File: src/rtl/risc_v_mike_pkg.sv
// Shared types and constants for the risc_v_mike boot-time imem loader.
// Holds the loader state encoding, the default frame sync byte and a
// helper that classifies which states count as "frame in progress".
package risc_v_mike_pkg;

    typedef enum logic [2:0] {
        IDLE,
        CNT_LO,
        CNT_HI,
        DATA,
        CHK,
        DONE,
        ERR
    } imem_ldr_state_e;

    localparam logic [7:0] IMEM_LDR_SYNC_DEFAULT = 8'hA5;

    // A frame is in progress in every state except the three resting ones.
    function automatic logic ldr_busy(input imem_ldr_state_e s);
        return !((s == IDLE) || (s == DONE) || (s == ERR));
    endfunction

endpackage

File: src/rtl/risc_v_mike_byte_packer.sv
// Packs four consecutive bytes, LSB first, into a 32-bit little-endian word.
// Ports:
//   clk, rst      clock, asynchronous active-low reset
//   clear         drop any partial word and restart at byte 0
//   byte_valid    byte_data is accepted this cycle
//   byte_data     incoming byte
//   word_valid_c  combinational: this accepted byte completes a word
//   word_c        combinational: completed word (valid with word_valid_c)
module risc_v_mike_byte_packer (
    input  logic        clk,
    input  logic        rst,
    input  logic        clear,
    input  logic        byte_valid,
    input  logic [7:0]  byte_data,
    output logic        word_valid_c,
    output logic [31:0] word_c
);

    logic [1:0]  byte_cnt;
    logic [23:0] partial;

    // The 4th byte is not stored; it is merged on the fly so the caller can
    // register the finished word in the same cycle it is accepted.
    assign word_valid_c = byte_valid && (byte_cnt == 2'd3);
    assign word_c       = {byte_data, partial};

    always_ff @(posedge clk or negedge rst) begin
        if (!rst) begin
            byte_cnt <= 2'd0;
            partial  <= 24'd0;
        end else if (clear) begin
            byte_cnt <= 2'd0;
            partial  <= 24'd0;
        end else if (byte_valid) begin
            byte_cnt <= byte_cnt + 2'd1;
            partial  <= {byte_data, partial[23:8]};
        end
    end

endmodule

File: src/rtl/risc_v_mike_imem_loader.sv
// Boot-time loader: parses a framed program image from a UART byte stream,
// writes it word by word into imem, and releases the core when finished.
// Frame: SYNC, CNT_LO, CNT_HI, then CNT words of 4 bytes, LSB first.
// Optional feature macro: IMEM_LOADER_CHECKSUM_EN adds a trailing XOR
// checksum byte (state CHK); without it the last data word ends the frame.
// Ports:
//   clk, rst                 clock, asynchronous active-low reset
//   rx_data, rx_valid        byte stream from the UART receiver
//   boot_skip                in IDLE, release the core without loading
//   imem_we/addr/wdata       imem word write port
//   core_rst_n               core reset, held low until load completes
//   busy, done, error        loader status (done/error sticky until reset)
module risc_v_mike_imem_loader
    import risc_v_mike_pkg::*;
#(
    parameter int unsigned ADDR_WIDTH = 8,
    parameter int unsigned BASE_WORD  = 2,
    parameter logic [7:0]  SYNC_BYTE  = IMEM_LDR_SYNC_DEFAULT
) (
    input  logic                  clk,
    input  logic                  rst,
    input  logic [7:0]            rx_data,
    input  logic                  rx_valid,
    input  logic                  boot_skip,
    output logic                  imem_we,
    output logic [ADDR_WIDTH-1:0] imem_addr,
    output logic [31:0]           imem_wdata,
    output logic                  core_rst_n,
    output logic                  busy,
    output logic                  done,
    output logic                  error
);

    localparam int unsigned MAX_WORDS = (2 ** ADDR_WIDTH) - BASE_WORD;

    imem_ldr_state_e state;
    logic [7:0]      cnt_lo;
    logic [15:0]     n_words;
    logic [15:0]     word_cnt;
    logic [15:0]     n_rx_c;
    logic            byte_in_c;
    logic            pack_clear_c;
    logic            word_valid_c;
    logic [31:0]     word_c;
`ifdef IMEM_LOADER_CHECKSUM_EN
    logic [7:0]      csum;
`endif

    assign n_rx_c       = {rx_data, cnt_lo};
    assign byte_in_c    = rx_valid && (state == DATA);
    assign pack_clear_c = rx_valid && (state == IDLE) && (rx_data == SYNC_BYTE);

    risc_v_mike_byte_packer u_packer (
        .clk          (clk),
        .rst          (rst),
        .clear        (pack_clear_c),
        .byte_valid   (byte_in_c),
        .byte_data    (rx_data),
        .word_valid_c (word_valid_c),
        .word_c       (word_c)
    );

    // Status outputs follow the state with one cycle of lag, so done and
    // core_rst_n rise the cycle after the final imem write.
    always_ff @(posedge clk or negedge rst) begin
        if (!rst) begin
            state      <= IDLE;
            cnt_lo     <= 8'd0;
            n_words    <= 16'd0;
            word_cnt   <= 16'd0;
            imem_we    <= 1'b0;
            imem_addr  <= '0;
            imem_wdata <= 32'd0;
            core_rst_n <= 1'b0;
            busy       <= 1'b0;
            done       <= 1'b0;
            error      <= 1'b0;
`ifdef IMEM_LOADER_CHECKSUM_EN
            csum       <= 8'd0;
`endif
        end else begin
            imem_we    <= 1'b0;
            busy       <= ldr_busy(state);
            done       <= (state == DONE);
            core_rst_n <= (state == DONE);
            error      <= (state == ERR);

            case (state)
                IDLE: begin
                    // A received byte takes priority over boot_skip.
                    if (rx_valid) begin
                        if (rx_data == SYNC_BYTE) begin
                            state <= CNT_LO;
`ifdef IMEM_LOADER_CHECKSUM_EN
                            csum  <= 8'd0;
`endif
                        end
                    end else if (boot_skip) begin
                        state <= DONE;
                    end
                end
                CNT_LO: begin
                    if (rx_valid) begin
                        cnt_lo <= rx_data;
                        state  <= CNT_HI;
                    end
                end
                CNT_HI: begin
                    if (rx_valid) begin
                        n_words  <= n_rx_c;
                        word_cnt <= 16'd0;
                        if (n_rx_c == 16'd0) begin
`ifdef IMEM_LOADER_CHECKSUM_EN
                            state <= CHK;
`else
                            state <= DONE;
`endif
                        end else if (32'(n_rx_c) > MAX_WORDS) begin
                            state <= ERR;
                        end else begin
                            state <= DATA;
                        end
                    end
                end
                DATA: begin
`ifdef IMEM_LOADER_CHECKSUM_EN
                    if (byte_in_c) begin
                        csum <= csum ^ rx_data;
                    end
`endif
                    if (word_valid_c) begin
                        imem_we    <= 1'b1;
                        imem_addr  <= ADDR_WIDTH'(BASE_WORD) + ADDR_WIDTH'(word_cnt);
                        imem_wdata <= word_c;
                        word_cnt   <= word_cnt + 16'd1;
                        if ((word_cnt + 16'd1) == n_words) begin
`ifdef IMEM_LOADER_CHECKSUM_EN
                            state <= CHK;
`else
                            state <= DONE;
`endif
                        end
                    end
                end
`ifdef IMEM_LOADER_CHECKSUM_EN
                CHK: begin
                    if (rx_valid) begin
                        state <= (rx_data == csum) ? DONE : ERR;
                    end
                end
`endif
                DONE: state <= DONE;
                ERR:  state <= ERR;
                default: state <= ERR;
            endcase
        end
    end

endmodule

File: config.mk
export PLATFORM = asap7
export DESIGN_NAME = risc_v_mike_imem_loader
export DESIGN_NICKNAME = d
export VERILOG_FILES = /design/src/rtl/risc_v_mike_pkg.sv /design/src/rtl/risc_v_mike_byte_packer.sv /design/src/rtl/risc_v_mike_imem_loader.sv
export SDC_FILE = /design/constraint.sdc
export NUM_CORES = 1
export LEC_CHECK = 0
export ABC_AREA = 1
export BUFFER_PORTS_ARGS = -buffer_cell BUFx4_ASAP7_75t_R
export CAP_MARGIN = 15
export CORE_MARGIN = 1
export CORE_UTILIZATION = 55
export CORNER = BC
export CTS_CLUSTER_SIZE = 40
export DETAILED_ROUTE_END_ITERATION = 16
export PLACE_DENSITY_LB_ADDON = 0.25
export SLEW_MARGIN = 10
export SYNTH_ARGS = -nofsm -noshare
export SYNTH_HDL_FRONTEND = slang
export SYNTH_SLANG_ARGS = --single-unit
File: constraint.sdc
# times in ps, capacitances in fF
create_clock -name clk -period 385 [get_ports clk]
set_clock_uncertainty 10 [all_clocks]
set_input_delay 96.25 -clock clk [delete_from_list [all_inputs] [get_ports clk]]
set_output_delay 96.25 -clock clk [all_outputs]
set_load 1 [all_outputs]
==> results of run 1 <==
[critical path, cell delays in order, from the launching register on]
cell	delay, ps
DFFASRHQNx1	65
NOR2x2	32
NAND2x2	32
NOR2x2	23
AND2x4	20
NOR2x1	12
XOR2x2	25
NAND3x1	16
NOR2x1	12
AOI21x1	17
NAND2x1	14
NAND2x2	11
[power groups by stage]
| stage | Sequential (mW) | Clock (mW) | Combinational [mW] |
|---|---|---|---|
| 2_1_floorplan | 0.715 | 0 | 0.595 |
| 3_3_place_gp | 0.739 | 0 | 0.729 |
| 3_5_place_dp | 0.743 | 0 | 0.740 |
| 4_1_cts | 0.736 | 0.513 | 0.743 |
| 5_1_grt | 0.745 | 0.530 | 0.779 |
| 6_report | 0.736 | 0.508 | 0.741 |
[logic make-up after synthesis]
kind of cell / share of synthesized area, %
other cells: 0.0485
flops: 47.5
buf+inv: 9.22
xor+xnor: 3.74
simple gates: 23.2
compound gates: 16.3
[cells in the final DEF (no fill, tap or decap), types with 2 or more instances in the layout]
| master | netlist | layout |
|---|---|---|
| TIEHIx1 | 1 | 113 |
| INVx1 | 132 | 132 |
| NOR2x1 | 109 | 109 |
| OAI21x1 | 19 | 19 |
| AND2x2 | 13 | 13 |
| BUFx12 | 0 | 2 |
| BUFx4 | 0 | 57 |
| INVx4 | 0 | 2 |
| AND3x1 | 10 | 10 |
| XOR2x2 | 20 | 20 |
| INVx3 | 0 | 5 |
| NAND2x2 | 5 | 6 |
| INVx2 | 2 | 2 |
| BUFx3 | 1 | 3 |
| DFFASRHQNx1 | 113 | 113 |
| NAND3x1 | 9 | 9 |
| BUFx8 | 0 | 2 |
| AOI21x1 | 14 | 14 |
| AND4x1 | 3 | 3 |
| NOR2x2 | 5 | 5 |
| OR4x1 | 2 | 2 |
| NOR3x1 | 9 | 9 |
| NAND2x1 | 47 | 46 |
| AO32x1 | 35 | 35 |
| OA21x2 | 3 | 3 |
| AO21x1 | 72 | 72 |
| BUFx10 | 0 | 16 |
[cell usage after synthesis, drive strengths merged (10+ instances only)]
cell | number | area, um^2
NAND2 | 52 | 4.84
AO32 | 35 | 4.08
INV | 134 | 5.89
AO21 | 72 | 6.30
BUF | 30 | 2.42
AOI21 | 14 | 1.63
DFFASRHQN | 113 | 42.8
AND3 | 10 | 0.875
XOR2 | 20 | 3.21
NOR2 | 114 | 10.3
AND2 | 14 | 1.28
OAI21 | 19 | 2.22
[per-stage QoR]
step	hold WS, ps	instance area, um^2	utilization, %
CTS	30.6	106	65.8
finish	30.6	106	65.8
global placement	29.9	102	62.8
floorplan	28.2	95.1	-
global route	31.2	106	65.8
detailed placement	30.3	102	62.8
[area by class of cell]
cell class	instances	area (um^2)
repair buffers	60	6.12
multi-input cells	380	39.0
inverters	134	5.89
fillers	855	55.3
flip-flops and latches	113	42.8
well taps	94	2.74
clock inverters	8	0.642
clock buffers	22	4.26
tie cells	113	4.94
[metal layers]
layer / part of all wire [%] / wire length [um] / track usage [%] / up-vias
M2: 37 / 596 / 22.0 / 3311
M6: 0 / 0 / 0 / 0
M5: 2.6 / 42 / 2.86 / 0
M1: - / - / - / 2286
M7: 0 / 0 / 0 / -
M4: 9.9 / 160 / 2.66 / 49
M3: 51 / 824 / 19.7 / 351
[sequential cells by signal (all words and copies together), names as in the netlist]
name	count
busy	1
cnt_lo	8
done	1
error	1
imem_addr	8
imem_wdata	32
imem_we	1
n_words	16
state	3
u_packer.byte_cnt	2
u_packer.partial	24
word_cnt	16
[worst max path at each step]
| stage | from | to | slack [ps] | depth (start not counted) |
|---|---|---|---|---|
| floorplan | word_cnt[2]$_DFFE_PN0P_ | state[0]$_DFFE_PN0P_ | 113 | 10 |
| global placement | rx_valid | state[1]$_DFFE_PN0P_ | 74 | 13 |
| detailed placement | rx_valid | state[0]$_DFFE_PN0P_ | 64 | 13 |
| CTS | word_cnt[1]$_DFFE_PN0P_ | state[0]$_DFFE_PN0P_ | 75 | 11 |
| global route | word_cnt[1]$_DFFE_PN0P_ | state[0]$_DFFE_PN0P_ | 66 | 11 |
| finish | word_cnt[1]$_DFFE_PN0P_ | state[0]$_DFFE_PN0P_ | 76 | 11 |
==> impl_metrics.ini, run 1 <==
[clock_network]
clk_latency_ps = 61
postCtsSetupBuffers = 0
clk_pin_slew_ps = 10
root_buffer = BUFx4
cts-root-to-sink-buffers = 2
cts_resized = 0
cts.sink_count = 113
htree_levels = 4
cts_inserted_buffers = 17
cts_tree = built
hold_buffers = 0

[logic_synthesis]
synth.avg_cell_area_um2 = 0.137
synth_cell_types = 28
yosys_warnings = 1
synthFlopType = DFFASRHQNx1
ys_async_sr_fraction_pct = 100
synth.yosys.seq_area_share_pct = 47.5
synthCells = 658
syn_area_um2 = 90.2
yosys_register_bits = 113

[worst_setup_path]
worstSetupEndpointType = register
crit_type = register to register
critPathRequiredTime_ps = 420
r2r-end = state[0]$_DFFE_PN0P_
arrival_ps = 344
start_kind = register
rr_startpoint = word_cnt[1]$_DFFE_PN0P_
crit_fanout = 8
worstRegToRegCells = 11
rrSetupSlack_ps = 76

[global_routing]
grt_remaining_overflow = 0
grt_pass1_wl_mm = 2.68
grt_max_degree = 114
grt_pass1_vias = 5588
grtUsageTotal_pct = 9.64

[routing]
wl_mm = 1.62
drcViolationCount = 0
viasPerCell = 6.49
firstDrtPassIters = 4
detail_route.wl_per_cell_um = 1.76
routed-via-count = 5997
ant_nets = 0
drt_iter0_drc = 128

[power_and_ir_drop]
p_leak_nw = 50.2
p_int_mw = 1.28
netSwitchingPower_mw = 0.706
vdd_drop_max_mv = 4.77
comb_power_share_pct = 37.4
power_density_nw_per_um2 = 18600
swShare_pct = 35.6
clkPwrFrac_pct = 25.6
fin_total_pwr_mw = 1.98
pwr-share-seq_pct = 37.1

[die]
dieArea_um2 = 219
dieHeight_um = 14.8
rows = 47
design.core.area_um2 = 162
top_level_ports = 57
die_w_um = 14.8
start_util_pct = 55.8

[timing]
fin_ws_ps = 76.1
final-hold-violation-count = 0
clock.fmax_ghz = 3.24
final.setup.tns_ps = 0
max_slew.worst_pin.slew_ps = 288
rsz0062_at_grt = no
finalCritPeriodShare_pct = 80.2
maxSlewViolCount = 0
maxSlewHeadroom_pct = 9.98
fin_crit_ps = 309
finalSetupViolCount = 0

[placement]
dp_hpwl_mm = 1.19
finalWeightedCongestion = 0.558
dp_cells = 894
preCtsSetupSlack_ps = 64.4
io_buffer_count = 56

[worst_hold_path]
holdPathEnd = imem_addr[0]$_DFFE_PN0P_
min_from = imem_addr[0]$_DFFE_PN0P_
min_path_cells = 1
holdCritPathClass = register to register

[job]
maxCapViolCount = 0

[cells_and_area]
area_growth_pct = 18.1
instances_no_fill = 924
diodes = 0
nets = 831
drive_gt1_share_pct = 17.0

[outcome]
status = complete, no violations
Note: power is estimated with default switching activity, not from simulation.
==> inputs of run 2 (changes only) <==
--- a/config.mk
+++ b/config.mk
@@ -5,7 +5,7 @@
 export SDC_FILE = /design/constraint.sdc
 export NUM_CORES = 1
 export LEC_CHECK = 0
-export ABC_AREA = 1
+export ABC_AREA = 0
 export BUFFER_PORTS_ARGS = -buffer_cell BUFx4_ASAP7_75t_R
 export CAP_MARGIN = 15
 export CORE_MARGIN = 1
==> constraint.sdc (replaced) <==
# times in ps, capacitances in fF
create_clock -name clk -period 320 [get_ports clk]
set_clock_uncertainty 10 [all_clocks]
set_input_delay 80 -clock clk [delete_from_list [all_inputs] [get_ports clk]]
set_output_delay 80 -clock clk [all_outputs]
set_load 1 [all_outputs]
==> run 2 against run 1 <==
  * Largest power group is now the clock network
  * Sequential power is 41% lower
  * Clock-buffer cell count rose by 2
  * Flip-flop and latch count did not move
  * Die area down 5.6%
  * Non-clock buffer count rose by 14
==> impl_metrics.ini, run 2 <==
[outcome]
status = complete, no violations

[logic_synthesis]
syn_area_um2 = 84.3
synth-simple-area-share_pct = 18.1
synth_top_cell_area_share_pct = 50.8
yosys.area.top_type = DFFASRHQNx1
synth_xor_area_share_pct = 4.58
synthFlopType = DFFASRHQNx1
ys_top_cells_by_area = DFFASRHQNx1 51%, AO21x1 5.7%, OA21x2 5.6%
ys_async_sr_fraction_pct = 100
synth.avg_cell_area_um2 = 0.149
synth.yosys.seq_area_share_pct = 50.8
synth_cell_types = 32
yosys_register_bits = 113
synth_comb_area_leader = compound AO/OA/AOI/OAI gates
yosys_warnings = 1
post-synth-top-count-cell = DFFASRHQNx1
synth_common_cells = 113 x DFFASRHQNx1, 60 x INVx1, 55 x AO21x1, 46 x OA21x2, 40 x NAND2x1
synthCells = 565
synthAdderAreaFrac_pct = 0
synth-compound-area-share_pct = 19.8

[worst_setup_path]
crit_type = register to register
crit_chain = OR5x1 -> OR4x1 -> OR4x1 -> XNOR2x1 -> OR5x1 -> AO32x1 -> NAND2x1
path_depth = 7
worstRegToRegCells = 7
cp_top_family = simple AND/OR/NAND/NOR gates
max_stage_delay_ps = 55
endpoint = state[2]$_DFFE_PN0P_
crit_path_start = word_cnt[7]$_DFFE_PN0P_
critPathRequiredTime_ps = 356
cpMaxStageDelayCell = DFFASRHQNx1
rr_startpoint = word_cnt[7]$_DFFE_PN0P_
worstSetupEndpointType = register
rrSetupSlack_ps = 33
start_kind = register
path_buf_inv = 0
crit_fanout = 5
arrival_ps = 323
r2r-end = state[2]$_DFFE_PN0P_

[global_routing]
grt_max_degree = 62
grtUsageTotal_pct = 10.0
busiest_layer = M2
grt_pass1_wl_mm = 2.66
grt_remaining_overflow = 0
grt_pass1_vias = 5162
grt_use_m3_pct = 19.3
grt_use_m2_pct = 24.2
grt_util_m4_pct = 2.75

[clock_network]
postCtsSetupBuffers = 0
cts_inserted_buffers = 17
cts_resized = 0
cts-root-to-sink-buffers = 2
clk_pin_slew_ps = 11
hold_buffers = 0
cts.sink_count = 113
clk_latency_ps = 62
htree_levels = 4
root_buffer = BUFx4
cts_tree = built

[cells_and_area]
diodes = 0
postLayoutCellArea_um2 = 102
largestRegisters = imem_wdata (32), u_packer.partial (24)
regMostFlops = imem_wdata
drive_gt1_share_pct = 28.8
nFillCells = 785
area_growth_pct = 20.5
final_cell_mix = 113 x DFFASRHQNx1, 113 x TIEHIx1, 59 x INVx1
nets = 743
instances_no_fill = 833
largest_register_ff_count = 32

[power_and_ir_drop]
clkPwrFrac_pct = 54.7
vdd_drop_max_mv = 4.06
power_density_nw_per_um2 = 11500
pwr-share-seq_pct = 37.3
swShare_pct = 24.7
comb_power_share_pct = 8.0
p_leak_nw = 57.2
p_int_mw = 0.880
netSwitchingPower_mw = 0.289

[routing]
detail_route.wl_per_cell_um = 1.95
drcViolationCount = 0
viasPerCell = 6.79
ant_nets = 0
firstDrtPassIters = 4
drt_iter0_drc = 172
routed-via-count = 5654
wl_mm = 1.62

[timing]
fin_crit_ps = 287
fin_ws_ps = 33.1
clock.fmax_ghz = 3.49
timing.hold.ws_ps = 18.7
maxSlewHeadroom_pct = 49.9
max_slew.worst_pin.slew_ps = 160
rsz0062_at_grt = no
final-hold-violation-count = 0
finalCritPeriodShare_pct = 89.6
maxSlewViolCount = 0
final.setup.tns_ps = 0
finalSetupViolCount = 0

[worst_hold_path]
holdCritPathClass = primary input to async pin

[placement]
place_area_um2 = 96.4
io_buffer_count = 56
dp_hpwl_mm = 1.17
finalWeightedCongestion = 0.556
dp_cells = 802
preCtsSetupSlack_ps = 22.8

[die]
top_level_ports = 57
start_util_pct = 56.4
dieArea_um2 = 207
rows = 45
die_w_um = 14.4
dieHeight_um = 14.4
design.core.area_um2 = 150

[job]
maxCapViolCount = 0
==> run 2: cells by family (layout without fill, tap and decap cells) <==
logic type / count (synthesis) / in the layout
flip-flops: 113 / 113
buffers and inverters: 99 / 165
XOR/XNOR: 24 / 24
AND/OR/NAND/NOR: 168 / 168
other: 1 / 113
AO/OA/AOI/OAI: 160 / 160
==> run 2: layer usage <==
metal	part of all wire, %	vias up	routed length (um)
M6	0	0	0
M7	0	-	0
M3	50	362	816
M5	2.8	0	45
M2	37	3149	602
M1	-	2088	-
M4	9.8	55	159
==> run 2: power groups by stage <==
| stage | clock [mW] | combinational (mW) | sequential [mW] |
|---|---|---|---|
| 2_1_floorplan | 0 | 0.0568 | 0.441 |
| 3_3_place_gp | 0 | 0.0927 | 0.444 |
| 3_5_place_dp | 0 | 0.0935 | 0.445 |
| 4_1_cts | 0.641 | 0.0938 | 0.436 |
| 5_1_grt | 0.661 | 0.0993 | 0.437 |
| 6_report | 0.639 | 0.0941 | 0.436 |
==> run 2: area by class of cell <==
type | instances | area, um^2 | area share, %
multi-input cells | 352 | 35.8 | 35.2
clock inverters | 7 | 0.569 | 0.560
inverters | 60 | 2.64 | 2.60
repair buffers | 74 | 7.58 | 7.46
well taps | 90 | 2.62 | 2.58
clock buffers | 24 | 4.61 | 4.53
tie cells | 113 | 4.94 | 4.86
flip-flops and latches | 113 | 42.8 | 42.2
==> run 2: worst min-delay path by stage <==
stage	slack [ps]	start	end	cells past startpoint
after global placement	30	imem_addr[0]$_DFFE_PN0P_	imem_addr[0]$_DFFE_PN0P_	1
after CTS	28	rst	imem_wdata[10]$_DFFE_PN0P_	1
after floorplan	28	imem_addr[0]$_DFFE_PN0P_	imem_addr[0]$_DFFE_PN0P_	1
final	19	rst	imem_wdata[6]$_DFFE_PN0P_	1
after global routing	21	rst	imem_wdata[9]$_DFFE_PN0P_	1
after detailed placement	31	imem_addr[0]$_DFFE_PN0P_	imem_addr[0]$_DFFE_PN0P_	1
==> run 2: metrics by stage <==
step	total power, mW	utilization [%]
3_3_place_gp	0.537	64.5
5_1_grt	1.20	67.9
3_5_place_dp	0.538	64.5
6_report	1.17	67.9
4_1_cts	1.17	67.9
2_1_floorplan	0.498	-
==> inputs of run 3 (changes only) <==
--- a/config.mk
+++ b/config.mk
@@ -6,13 +6,13 @@
 export NUM_CORES = 1
 export LEC_CHECK = 0
 export ABC_AREA = 0
-export BUFFER_PORTS_ARGS = -buffer_cell BUFx4_ASAP7_75t_R
 export CAP_MARGIN = 15
 export CORE_MARGIN = 1
 export CORE_UTILIZATION = 55
 export CORNER = BC
 export CTS_CLUSTER_SIZE = 40
 export DETAILED_ROUTE_END_ITERATION = 16
+export DONT_BUFFER_PORTS = 1
 export PLACE_DENSITY_LB_ADDON = 0.25
 export SLEW_MARGIN = 10
 export SYNTH_ARGS = -nofsm -noshare
==> run 3 against run 2 <==
  * Critical path depth unchanged
  * Total power increased by 0.21%
  * Final area decreased by 5.7%
  * Clock-buffer cell count increased by 1
  * Die area unchanged
  * Cell count decreased by 7.0%
  * Non-clock buffer count decreased by 58
  * Maximum frequency decreased by 2.7%
  * Largest power group unchanged
  * Highest routed layer unchanged
==> impl_metrics.ini, run 3 (synthesized netlist as in run 2, its figures left out) <==
[outcome]
status = complete, no violations

[clock_network]
htree_levels = 4
cts-root-to-sink-buffers = 2
cts_resized = 0
clk_pin_slew_ps = 11
cts.sink_count = 113
root_buffer = BUFx4
cts_inserted_buffers = 17
clk_latency_ps = 61
cts_tree = built

[job]
maxCapViolCount = 0

[routing]
drcViolationCount = 0
viasPerCell = 7.04
ant_nets = 0
wl_mm = 1.59
wl_m2_um = 579
routed-via-count = 5456
dr_wl_m4_um = 189
firstDrtPassIters = 3
detail_route.wl_per_cell_um = 2.05
wl_m3_um = 773
drt_iter0_drc = 184

[power_and_ir_drop]
fin_total_pwr_mw = 1.17
clkPwrFrac_pct = 56.9
p_int_mw = 0.895
comb_power_share_pct = 5.8
vdd_drop_max_mv = 5.18
power_density_nw_per_um2 = 12200
p_leak_nw = 52.4
netSwitchingPower_mw = 0.277
swShare_pct = 23.7
pwr-share-seq_pct = 37.3

[placement]
finalWeightedCongestion = 0.584
io_buffer_count = 0
dp_hpwl_mm = 1.13

[die]
dieArea_um2 = 207
dieHeight_um = 14.4
design.core.area_um2 = 150
top_level_ports = 57
die_w_um = 14.4
start_util_pct = 56.4
rows = 45

[cells_and_area]
nets = 685
largest_register_ff_count = 32
diodes = 0
largestRegisters = imem_wdata (32), u_packer.partial (24)
nFillCells = 744
area_growth_pct = 13.7
final_cell_mix = 113 x DFFASRHQNx1, 113 x TIEHIx1, 59 x INVx1
drive_gt1_share_pct = 22.8
regMostFlops = imem_wdata

[timing]
finalCritPeriodShare_pct = 92.1
fin_crit_ps = 295
rsz0062_at_grt = no
finalSetupViolCount = 0
final-hold-violation-count = 0
max_slew.worst_pin.slew_ps = 210
clock.fmax_ghz = 3.39
maxSlewViolCount = 0
final.setup.tns_ps = 0
maxSlewHeadroom_pct = 34.4

[global_routing]
grt_use_m3_pct = 18.6
grt_remaining_overflow = 0
busiest_layer = M2
grt_max_degree = 61
grt_pass1_vias = 4987
grt_pass1_wl_mm = 2.55
grtUsageTotal_pct = 9.72
grt_use_m2_pct = 23.2
grt_util_m4_pct = 3.32

[worst_hold_path]
min_from = rx_data[6]
holdCritPathClass = primary input to register

[worst_setup_path]
crit_fanout = 12
max_stage_delay_ps = 57
cp_top_family = simple AND/OR/NAND/NOR gates
arrival_ps = 330
crit_path_start = word_cnt[0]$_DFFE_PN0P_
crit_chain = OR3x1 -> OR3x1 -> XNOR2x2 -> OR5x1 -> OR5x1 -> AO32x1 -> NAND2x1
start_kind = register
rr_startpoint = word_cnt[0]$_DFFE_PN0P_
worstSetupEndpointType = register
path_buf_inv = 0
crit_type = register to register
cpMaxStageDelayCell = DFFASRHQNx1
critPathRequiredTime_ps = 355
## run 3: area by class of cell
class / instances / area (um^2) / area share (%)
flip-flops and latches: 113 / 42.8 / 44.7
multi-input cells: 352 / 35.8 / 37.4
clock buffers: 25 / 4.96 / 5.17
tie cells: 113 / 4.94 / 5.16
inverters: 60 / 2.64 / 2.75
well taps: 90 / 2.62 / 2.74
repair buffers: 16 / 1.53 / 1.60
clock inverters: 6 / 0.481 / 0.502
## run 3: routing by layer
layer / share of wire [%] / up-vias
M1: - / 1972
M2: 36 / 3052
M3: 49 / 378
M4: 12 / 54
M5: 2.8 / 0
M6: 0 / 0
M7: 0 / -
## run 3: power by group through the flow
stage               Clock (mW)  Combinational, mW  Sequential (mW)
finish                   0.667             0.0685            0.437
global placement             0             0.0565            0.444
global route             0.689             0.0731            0.437
floorplan                    0             0.0568            0.441
detailed placement           0             0.0572            0.444
CTS                      0.671             0.0684            0.437
## run 3: final timing paths
path	end	slack (ps)	cells after the start
max reg2reg	state[2]$_DFFE_PN0P_	25	7
min reg2reg	u_packer.partial[4]$_DFFE_PN0P_	31	1
min in group asynchronous	imem_wdata[12]$_DFFE_PN0P_	21	1
max	state[2]$_DFFE_PN0P_	25	7
min	n_words[14]$_DFFE_PN0P_	10	1
max in group asynchronous	imem_addr[5]$_DFFE_PN0P_	209	1
## run 3: worst register-to-register path: cells and delay by family, from the launching register on
family	cells	stage delay [ps]
DFF	1	57
xor gates and xnor gates	1	22
AOI/OAI and AO/OA	1	25
and+or+nand+nor	5	164
## run 3: repair_timing
item,CTS,global route
hold buffers,3,0
hold endpoints to repair,60,0
setup buffers,0,0
## run 3: per-stage QoR
stage	worst slack [ps]	instance area, um^2	std cells	hold WS [ps]	utilization, %
3_5_place_dp	32.1	90.2	741	31.8	60.3
2_1_floorplan	23.6	89.2	677	28.2	-
6_report	25.2	95.8	775	10.4	64.1
5_1_grt	20.5	95.8	775	6.57	64.1
3_3_place_gp	35.4	90.2	741	30.4	60.3
4_1_cts	27.7	95.8	775	9.53	64.1
